File: src/rtl/alu_pkg.sv
// Shared ALU definitions: operation codes, legality check and arbiter FSM states.
package alu_pkg;

  typedef logic [3:0] alu_op_t;

  localparam alu_op_t ALU_AND  = 4'b0000;
  localparam alu_op_t ALU_OR   = 4'b0001;
  localparam alu_op_t ALU_XOR  = 4'b0010;
  localparam alu_op_t ALU_ADD  = 4'b0011;
  localparam alu_op_t ALU_SUB  = 4'b0100;
  localparam alu_op_t ALU_SLL  = 4'b0101;
  localparam alu_op_t ALU_SLTU = 4'b0110;
  localparam alu_op_t ALU_SLT  = 4'b0111;
  localparam alu_op_t ALU_SUBU = 4'b1000;
  localparam alu_op_t ALU_SRL  = 4'b1010;
  localparam alu_op_t ALU_SRA  = 4'b1100;

  typedef enum logic [1:0] {
    IDLE = 2'd0,
    EXEC = 2'd1,
    RESP = 2'd2
  } arb_state_t;

  function automatic logic is_legal_op(alu_op_t op);
    logic legal;
    case (op)
      ALU_AND, ALU_OR, ALU_XOR, ALU_ADD, ALU_SUB, ALU_SLL,
      ALU_SLTU, ALU_SLT, ALU_SUBU, ALU_SRL, ALU_SRA: legal = 1'b1;
      default:                                        legal = 1'b0;
    endcase
    return legal;
  endfunction

endpackage

File: src/rtl/rr_arbiter.sv
// Combinational round-robin picker: first set request at or after ptr, wrapping.
module rr_arbiter #(
  parameter int unsigned NREQ = 2,
  localparam int unsigned IW  = (NREQ > 1) ? $clog2(NREQ) : 1
) (
  input  logic [NREQ-1:0] req,
  input  logic [IW-1:0]   ptr,
  output logic [NREQ-1:0] grant,
  output logic [IW-1:0]   idx
);

  always_comb begin
    int unsigned c;
    logic        found;
    grant = '0;
    idx   = '0;
    found = 1'b0;
    c     = 0;
    for (int i = 0; i < int'(NREQ); i++) begin
      c = 32'(ptr) + 32'(i);
      if (c >= NREQ) c = c - NREQ;
      if (!found && req[IW'(c)]) begin
        found           = 1'b1;
        grant[IW'(c)]   = 1'b1;
        idx             = IW'(c);
      end
    end
  end

endmodule

File: src/rtl/alu_share_arbiter.sv
// Shares one external ALU between NREQ requesters, one operation in flight,
// round-robin arbitration, registered result/flags on a per-requester response channel.
module alu_share_arbiter
  import alu_pkg::*;
#(
  parameter int unsigned NREQ = 2,
  parameter int unsigned W    = 32
) (
  input  logic              clk,
  input  logic              reset_n,
  input  logic [NREQ-1:0]   req_valid,
  output logic [NREQ-1:0]   req_ready,
  input  logic [NREQ*W-1:0] req_a,
  input  logic [NREQ*W-1:0] req_b,
  input  logic [NREQ*4-1:0] req_op,
  output logic [NREQ-1:0]   rsp_valid,
  input  logic [NREQ-1:0]   rsp_ready,
  output logic [W-1:0]      rsp_result,
  output logic              rsp_blt,
  output logic              rsp_bgt,
  output logic              rsp_zero,
  output logic              rsp_err,
  output logic [W-1:0]      alu_src_a,
  output logic [W-1:0]      alu_src_b,
  output logic [3:0]        alu_op,
  input  logic [W-1:0]      alu_result,
  input  logic              alu_blt,
  input  logic              alu_bgt,
  input  logic              alu_zero,
  output logic              busy
);

  localparam int unsigned IW = (NREQ > 1) ? $clog2(NREQ) : 1;

  arb_state_t      state;
  logic [IW-1:0]   ptr;
  logic [IW-1:0]   gnt_q;
  logic [NREQ-1:0] gnt_c;
  logic [IW-1:0]   gnt_idx_c;
  logic            hs_c;
  logic            accept_c;
  logic            legal_c;

  rr_arbiter #(.NREQ(NREQ)) u_rr_arbiter (
    .req   (req_valid),
    .ptr   (ptr),
    .grant (gnt_c),
    .idx   (gnt_idx_c)
  );

  // Accept from IDLE, or in RESP on the same edge as the response handshake.
  always_comb begin
    hs_c      = (state == RESP) && (|(rsp_valid & rsp_ready));
    accept_c  = (|req_valid) && ((state == IDLE) || hs_c);
    req_ready = accept_c ? gnt_c : '0;
    legal_c   = is_legal_op(alu_op_t'(alu_op));
  end

  always_ff @(posedge clk or negedge reset_n) begin
    if (!reset_n) begin
      state      <= IDLE;
      ptr        <= '0;
      gnt_q      <= '0;
      rsp_valid  <= '0;
      rsp_result <= '0;
      rsp_blt    <= 1'b0;
      rsp_bgt    <= 1'b0;
      rsp_zero   <= 1'b0;
      rsp_err    <= 1'b0;
      alu_src_a  <= '0;
      alu_src_b  <= '0;
      alu_op     <= '0;
      busy       <= 1'b0;
    end else begin
      // Operand latches double as the ALU drive, so ALU inputs only move on accept.
      if (accept_c) begin
        alu_src_a <= req_a[32'(gnt_idx_c)*W +: W];
        alu_src_b <= req_b[32'(gnt_idx_c)*W +: W];
        alu_op    <= req_op[32'(gnt_idx_c)*4 +: 4];
        gnt_q     <= gnt_idx_c;
        ptr       <= (gnt_idx_c == IW'(NREQ - 1)) ? '0 : gnt_idx_c + IW'(1);
      end
      case (state)
        IDLE: begin
          if (accept_c) begin
            state <= EXEC;
            busy  <= 1'b1;
          end
        end
        EXEC: begin
          rsp_result <= legal_c ? alu_result : '0;
          rsp_blt    <= legal_c & alu_blt;
          rsp_bgt    <= legal_c & alu_bgt;
          rsp_zero   <= legal_c & alu_zero;
          rsp_err    <= ~legal_c;
          rsp_valid  <= NREQ'(1) << gnt_q;
          state      <= RESP;
        end
        RESP: begin
          if (hs_c) begin
            rsp_valid <= '0;
            state     <= accept_c ? EXEC : IDLE;
            busy      <= accept_c;
          end
        end
        default: begin
          state <= IDLE;
          busy  <= 1'b0;
        end
      endcase
    end
  end

endmodule
File: config.mk
export PLATFORM = asap7
export DESIGN_NAME = alu_share_arbiter
export DESIGN_NICKNAME = d
export VERILOG_FILES = /design/src/rtl/alu_pkg.sv /design/src/rtl/rr_arbiter.sv /design/src/rtl/alu_share_arbiter.sv
export SDC_FILE = /design/constraint.sdc
export NUM_CORES = 1
export LEC_CHECK = 0
export ABC_AREA = 1
export BUFFER_PORTS_ARGS = -buffer_cell BUFx2_ASAP7_75t_R
export CORE_MARGIN = 2.5
export CORE_UTILIZATION = 38
export CORNER = WC
export CTS_BUF_LIST = BUFx8_ASAP7_75t_R
export DETAILED_ROUTE_END_ITERATION = 8
export PLACE_DENSITY = 0.64
export RECOVER_POWER = 25
export SKIP_LAST_GASP = 1
export SLEW_MARGIN = 5
export SYNTH_ARGS = -nofsm -noshare
export SYNTH_HDL_FRONTEND = slang
export SYNTH_SLANG_ARGS = --single-unit
File: constraint.sdc
# times in ps, capacitances in fF
create_clock -name clk -period 320 [get_ports clk]
set_input_delay 32 -clock clk [delete_from_list [all_inputs] [get_ports clk]]
set_output_delay 32 -clock clk [all_outputs]
set_load 2 [all_outputs]
Word level (Yosys, flattened, before mapping). Memory sizes are Yosys's and may differ from the RTL's. Index checks and enable logic that the tools add are counted.

Input bits: 177. Register bits after elaboration: 111. Output and inout bits: 109. Memories: 1. Bits in read-only memories: 16.

Memory list: (no name shown) (words 16, width 1, rd ports 1, clocked after memory_dff 0, wr ports 0, line alu_pkg.sv:26) `case (op)`.

Eq/ne operators: 4. Bitwise gates (word level): 7. Order comparisons: 6. Mux-type cells: 27. Reduce and logical (&&, ||, !) cells: 14. $add $sub $neg: 4. Shift operators: 4.

Operators by type and width (count): 64-bit by 7-bit indexed part select with 32-bit output (2); 32-bit two-way mux (1); 1-bit two-way mux (15); 2-bit two-way mux (6); 8-bit by 4-bit indexed part select with 4-bit output (1); 2-bit case mux with 3 select lines (1); 1-bit logical AND (5); 1-bit by 2-bit less-than comparator with 1-bit output, second input constant (2); 2-bit != test, second input constant (2); 2-bit case mux with 2 select lines (1); 2-bit AND reduction (2); 2-bit OR reduction (2); 1-bit bitwise AND (3); 1-bit case mux with 3 select lines (1); 3-bit AND reduction (1); 1-bit by 1-bit adder with 2-bit output, second input constant (1); 2-bit bitwise AND (1); 1-bit demux with 1-bit select (2); 2-bit by 1-bit == test with 1-bit output, second input constant (1); 2-bit == test, second input constant (1); 1-bit greater-or-equal comparator, second input constant (2); 1-bit by 2-bit greater-or-equal comparator with 1-bit output, second input constant (1); 2-bit greater-or-equal comparator, second input constant (1); 2-bit logical NOT (1); 8 further kinds (10).

Longest topological paths before layout. Gate-level depths: netlist (run 1).

Word-level depth: 10. Mapped depth: 8. Depth with buffers taken out: 6.

By module. A second synthesis (run 1) with hierarchy kept.

Cell total of the unflattened synthesis: 723. Area total of the unflattened synthesis: 97.482 µm².

Modules (own cells, without submodules): alu_share_arbiter (instances 1, sequential area each 42.078 µm², cells each 717, area an instance 97.015 µm²); rr_arbiter (instances 1, sequential area each 0.000 µm², cells each 6, area an instance 0.467 µm²).

Worst setup path after synthesis (run 1). No wires, ideal clock.

Path type: reg2reg. Start point: reg state[1]. End point: reg alu_src_a[16]. Arrival: 318.8 ps. Stages on the path, launching flop included: 7. Buffers on the path: 2. Clock period less this slack: 354.8 ps. Data required time: 284.0 ps. Setup slack: -34.8 ps. Cell sequence: DFFASRHQNx1 -> AND2x2 -> AOI21x1 -> BUFx6f -> BUFx12f -> OAI21x1 -> NAND2x2.

Cells in the longest elaborated chain, start to end: 4. Elaborated cells between the ends (all ways): 5. Those cells by class: eq/ne (1); reduce/logical (4).

Ends and longest elaborated chain: from (decl) (line alu_share_arbiter.sv:35) `arb_state_t state;`; from (signal assigned) (line alu_share_arbiter.sv:102) `state <= accept_c ? EXEC : IDLE;`; 2-bit == test (line alu_share_arbiter.sv:53) `hs_c = (state == RESP) && (|(rsp_valid & rsp_ready));`; 1-bit logical AND (line alu_share_arbiter.sv:53); 1-bit logical OR * (line alu_share_arbiter.sv:54) `accept_c = (|req_valid) && ((state == IDLE) || hs_c);`; 1-bit logical AND * (line alu_share_arbiter.sv:54); to (signal assigned) (line alu_share_arbiter.sv:77) `alu_src_a <= req_a[32'(gnt_idx_c)*W +: W];`; to (decl) (line alu_share_arbiter.sv:23) `output logic [W-1:0] alu_src_a,`.

Every way passes the cells marked *; elsewhere a longest branch is shown, timed or not. A chain may end at the register's enable or synchronous reset.

Worst setup path after layout (run 1).
Start point: reg state[1]. End point: reg alu_src_b[31].

Cells in the longest elaborated chain, start to end: 4. Elaborated cells between the ends (all ways): 5. Those cells by class: eq/ne (1); reduce/logical (4).

Ends and longest elaborated chain: 2-bit == test (line alu_share_arbiter.sv:53); 1-bit logical AND (line alu_share_arbiter.sv:53); 1-bit logical OR * (line alu_share_arbiter.sv:54); 1-bit logical AND * (line alu_share_arbiter.sv:54); to (signal assigned) (line alu_share_arbiter.sv:78) `alu_src_b <= req_b[32'(gnt_idx_c)*W +: W];`; to (decl) (line alu_share_arbiter.sv:24) `output logic [W-1:0] alu_src_b,`.

Marked as above.

==> impl_metrics.ini, run 1 <==
[logic_synthesis]
synth_area_per_cell_um2 = 0.137
ys_ff_latch = 111
synth.top_cell.area_share_pct = 38.8
synthTopCellsByArea = DFFASRHQNx1 39%, OAI21x1 15%, NAND3x1 10%
yosysSeqAreaShare_pct = 38.8
syn_inst = 793
yosys.area.top_type = DFFASRHQNx1
netlist_area_um2 = 108
yosys_warnings = 1
ys_types = 25

[worst_hold_path]
hold_end = alu_src_a[0]
holdCritPathClass = in -> reg
hp-start = req_a[0]
hold_path_depth = 5

[final_layout]
final_cells = 1461
num_antenna_cells = 0
layout.nets = 1511
utilization_pct = 56.6
area.growth.synth_to_final_pct = 45.0
layout_commonest_cell = BUFx2
layout_common_cells = 390 x BUFx2, 183 x INVx1, 141 x OAI21x1
drive_gt1_share_pct = 46.4
multi_input_comb_area_um2 = 52.1
filler_cell_count = 1513
seq_area_um2 = 42.1

[worst_setup_path]
r2r_end = alu_src_b[31]
slowest_stage = DFFASRHQNx1
required_ps = 372
cp.buffers_inverters = 3
critPathKind = reg -> reg
cp-end-kind = register
cp_max_fo = 8
crit_family = buffers and inverters
reg2reg_setup_slack_ps = -94
setup.worst_path.start_class = register
path_cells = AND2x2, BUFx2, AOI21x1, BUFx6f, BUFx4, OAI21x1, NAND2x1
max_stage_delay_ps = 118
arrival_ps = 466
timing.rr.start = state[1]
rr_worst_depth = 7
worstSetupStartpoint = state[1]

[status]
violations = negative setup slack
status = finished with violations

[global_route]
grt_pass1_vias = 8166
gr-total-overflow = 0
grt_use_total_pct = 7.71
grt_max_degree = 40
grt_pass1_wl_um = 4650

[sta]
final.setup.tns_ps = -8511
setup_ws_ps = -94.0
skew_ps = 6.50
tightest_slew_ps = 278
setup_violations = 114
fin_crit_sh_pct = 129
clock.fmax_mhz = 2420
fin_crit_ps = 414
slew_viol_final = 0
relSlewSlack_pct = 13.0
rsz0062_at_grt = true
hold_viol = 0

[floorplan]
dieArea_um2 = 479
io_pins = 286
core_area_um2 = 277
fp.dieW_um = 21.9
rows = 61
initial_utilization_pct = 39.1
die_h_um = 21.9

[detailed_routing]
drcViolationCount = 0
num_vias = 8465
drt_iter0_markers = 216
postRouteAntennaNets = 0
dr.pass1.iters = 4
viasPerCell = 5.79
routedWlPerCell_um = 2.13
wirelength_um = 3110

[place]
dp_hpwl_um = 2470
portBuffers = 285
pre_cts_ws_ps = -65.4
routabilityCongestion = 0.543
dp.cells = 1323

[clock_network]
cts_made_buffers = 9
cts_sinks = 111
ctsRootBufferMaster = BUFx8
cts.reportedPaths.clkPinSlew_ps = 35
insertion_delay_ps = 82
cts_tree = built
cts.htree.levels = 3
clk_path_buf_depth = 2

[power]
p_per_area_nw_per_um2 = 15500
ir_drop_v = 0.00484
p_leak_nw = 1540
finalPower_mw = 2.44

[flow_run]
maxCapViolCount = 0
[power by group]
part           internal (mW)  leakage, nW  switching (mW)  total, mW
sequential             0.541          254          0.0486      0.590
clock                 0.0918         47.8           0.132      0.223
combinational          0.741         1240           0.881       1.62
[state kept, by name (all words and copies together), names as in the netlist, 2 cells and up]
signal	flops
alu_src_b	32
state	2
rsp_result	32
rsp_valid	2
alu_src_a	32
alu_op	4
[final cells by class]
class                   instances  share of cell area, %
multi-input cells             411                   33.2
flip-flops and latches        111                   26.8
repair buffers                471                   26.3
inverters                     219                   6.49
tie cells                     111                   3.09
well taps                     122                   2.26
clock buffers                   9                   1.00
clock inverters                 7                  0.937
[synthesized netlist by cell type, drive strengths merged]
cell type / number
INV: 219
NAND2: 145
OAI21: 141
DFFASRHQN: 111
NAND3: 68
BUF: 51
AOI22: 31
AO21: 9
AND2: 7
NOR2: 5
AOI21: 4
AND3: 1
TIEHI: 1
[repair_timing]
item | 4_1_cts | 5_1_grt
endpoints found under the setup margin | 115 | 115
endpoints found under the hold margin | 80 | 1
hold buffers | 74 | 1
gates cloned | 10 | 4
setup buffers | 17 | 18
pin swaps | 7 | 14
[how the worst max path moves through the flow]
stage,cells past startpoint,to,slack (ps)
finish,7,alu_src_b[31],-94
global route,7,alu_src_a[29],-104
CTS,7,req_ready[0],-96
detailed placement,5,alu_src_a[8],-65
global placement,5,alu_src_b[13],-54
floorplan,6,alu_src_a[16],-33
[stage by stage]
step / hold WS [ps] / instance area (um^2)
floorplan: 3.75 / 113
finish: 2.21 / 157
detailed placement: 59.3 / 139
global route: -0.371 / 157
CTS: 0.0527 / 155
global placement: 61.5 / 139
[cells by family (layout without fill, tap and decap cells)]
family | count (synthesis) | in the layout | share of synthesized area [%]
buffers and inverters | 270 | 706 | 14.2
AND/OR/NAND/NOR | 226 | 226 | 26.4
AO/OA/AOI/OAI | 185 | 185 | 20.6
flip-flops | 111 | 111 | 38.8
other | 1 | 111 | 0.0404
[layer usage]
layer	part of all wire (%)	global-route usage, %	vias to the layer above	wire, um
M5	8.1	4.03	0	253
M4	13	4.38	171	391
M6	0	0	0	0
M2	34	15.1	4442	1050
M3	45	14.6	485	1410
M7	0	0	-	0
M1	-	-	3367	-
[worst min-delay path, stage by stage]
cell and delay [ps]:
BUFx2 23, INVx1 13, OAI21x1 17, NAND2x2 19, NAND2x2 10
Note: power is estimated with default switching activity, not from simulation.
==> inputs of run 2 (changes only) <==
--- a/config.mk
+++ b/config.mk
@@ -8,11 +8,11 @@
 export ABC_AREA = 1
 export BUFFER_PORTS_ARGS = -buffer_cell BUFx2_ASAP7_75t_R
 export CORE_MARGIN = 2.5
-export CORE_UTILIZATION = 38
+export CORE_UTILIZATION = 25
 export CORNER = WC
-export CTS_BUF_LIST = BUFx8_ASAP7_75t_R
+export CTS_BUF_LIST = BUFx4_ASAP7_75t_R BUFx8_ASAP7_75t_R
 export DETAILED_ROUTE_END_ITERATION = 8
-export PLACE_DENSITY = 0.64
+export PLACE_DENSITY_LB_ADDON = 0.2
 export RECOVER_POWER = 25
 export SKIP_LAST_GASP = 1
 export SLEW_MARGIN = 5
==> run 2 against run 1 <==
The flow still finishes with violations (negative setup slack). Critical path depth unchanged. First-iteration DRC count decreased by 48%. Hold slack improved by 5.9 ps. Final area increased by 11%. Sequential power increased by 1%. Clock skew increased by 1.8 ps.
==> impl_metrics.ini, run 2 (synthesized netlist as in run 1, its figures left out) <==
[detailed_routing]
num_vias = 9660
dr.pass1.iters = 4
routedWlPerCell_um = 2.17
viasPerCell = 5.63
wl_m2_um = 1400
drcViolationCount = 0
drt_iter0_markers = 113
wirelength_um = 3720
dr_wl_m3_um = 1670
postRouteAntennaNets = 0
wl_m4_um = 425

[sta]
fin_crit_ps = 431
slew_viol_final = 0
clock.fmax_mhz = 2320
fin_crit_sh_pct = 135
tightest_slew_ps = 276
hold_viol = 0
relSlewSlack_pct = 13.9
setup_violations = 115
setup_ws_ps = -111
skew_ps = 8.32
rsz0062_at_grt = true

[global_route]
grt_pass1_wl_um = 5510
gr-total-overflow = 0
grt_max_degree = 34
grt_use_total_pct = 6.65
grt_pass1_vias = 9447

[flow_run]
maxCapViolCount = 0

[final_layout]
multi_input_comb_area_um2 = 51.0
layout.nets = 1736
drive_gt1_share_pct = 55.1
layout_common_cells = 592 x BUFx2, 148 x INVx1, 141 x OAI21x1
seq_area_um2 = 42.1
filler_cell_count = 2147
final_cells = 1716
area.growth.synth_to_final_pct = 60.7
layout_commonest_cell = BUFx2
largestRegisters = alu_src_a (32), alu_src_b (32), rsp_result (32)
num_antenna_cells = 0

[power]
p_per_area_nw_per_um2 = 14200
ir_drop_v = 0.00530
finalPower_mw = 2.47
p_leak_nw = 1790

[worst_setup_path]
crit_family = buffers and inverters
required_ps = 288
arrival_ps = 399
reg2reg_setup_slack_ps = -111
cp.buffers_inverters = 4
cp-end-kind = output port
setup.worst_path.start_class = register
path_cells = BUFx3, NOR2x2, OAI21x1, BUFx3, AO21x1, INVx2, BUFx6f
crit_top_cell = BUFx3
max_stage_delay_ps = 103
slowest_stage = DFFASRHQNx1
critPathKind = reg -> out
cp_max_fo = 2

[floorplan]
initial_utilization_pct = 25.5
core_area_um2 = 426
rows = 76
io_pins = 286
die_h_um = 25.8
dieArea_um2 = 667
fp.dieW_um = 25.8

[clock_network]
ctsRootBufferMaster = BUFx4
insertion_delay_ps = 106
cts.reportedPaths.clkPinSlew_ps = 51
clk_path_buf_depth = 2
cts_tree = built
cts_sinks = 111
cts.htree.levels = 3
cts_made_buffers = 9

[place]
portBuffers = 285
routabilityCongestion = 0.512
dp_hpwl_um = 2700
dp.cells = 1359

[status]
violations = negative setup slack
status = finished with violations

[worst_hold_path]
holdCritPathClass = in -> reg
## run 2: through the flow
step | util [%] | hold WS, ps | instance area (um^2) | setup WS [ps] | TNS [ps]
floorplan | - | 3.75 | 113 | -33.4 | -2727
global placement | 33.1 | 59.2 | 141 | -68.8 | -5486
detailed placement | 33.1 | 57.4 | 141 | -74.4 | -5813
CTS | 40.2 | -0.670 | 171 | -127 | -8165
global route | 40.9 | -0.0640 | 174 | -137 | -11806
finish | 40.9 | 8.09 | 174 | -111 | -9882
## run 2: final timing paths
kind,start,to,cells after the start
worst max register to register,state[0],alu_src_a[5],11
max in group asynchronous,reset_n,alu_src_b[3],5
worst min-delay path,req_a[6],alu_src_a[6],6
worst min register to register,gnt_q,gnt_q,1
min in group asynchronous,reset_n,alu_src_a[13],5
worst max-delay path,state[1],req_ready[1],7
## run 2: layer usage
layer  track usage [%]  vias up
M7                   0        -
M6                   0        2
M5                2.81        2
M4                3.65      159
M3                12.5      526
M2                13.8     5154
M1                   -     3817
## run 2: what timing repair did
| action | in CTS | in global routing |
|---|---|---|
| setup buffers | 27 | 19 |
| setup endpoints to repair | 118 | 160 |
| pin swaps | 59 | 19 |
| hold buffers | 283 | 7 |
| endpoints found under the hold margin | 148 | 20 |
| cloned | 11 | 4 |
## run 2: layout make-up
class,instances,share of cell area (%)
Sequential cell,111,24.2
Tie cell,111,2.79
Multi-Input combinational cell,411,29.3
Tap cell,152,2.55
Inverter,219,6.15
Timing Repair Buffer,696,34.1
Clock inverter,6,0.310
Clock buffer,10,0.628
## run 2: where the power goes
part / internal [mW] / total (mW) / switching (mW)
logic: 0.799 / 1.70 / 0.897
clock network: 0.0566 / 0.174 / 0.117
registers: 0.539 / 0.596 / 0.0567
## run 2: worst register-to-register path, stage delays in order, from the launching register on
cell         delay [ps]
DFFASRHQNx1         107
INVx2                27
NOR2x2               23
BUFx3                30
BUFx6f               24
BUFx6f               24
AOI21x1              27
BUFx6f               45
BUFx12f              33
BUFx12f              24
OAI21x1              20
NAND2x2              22
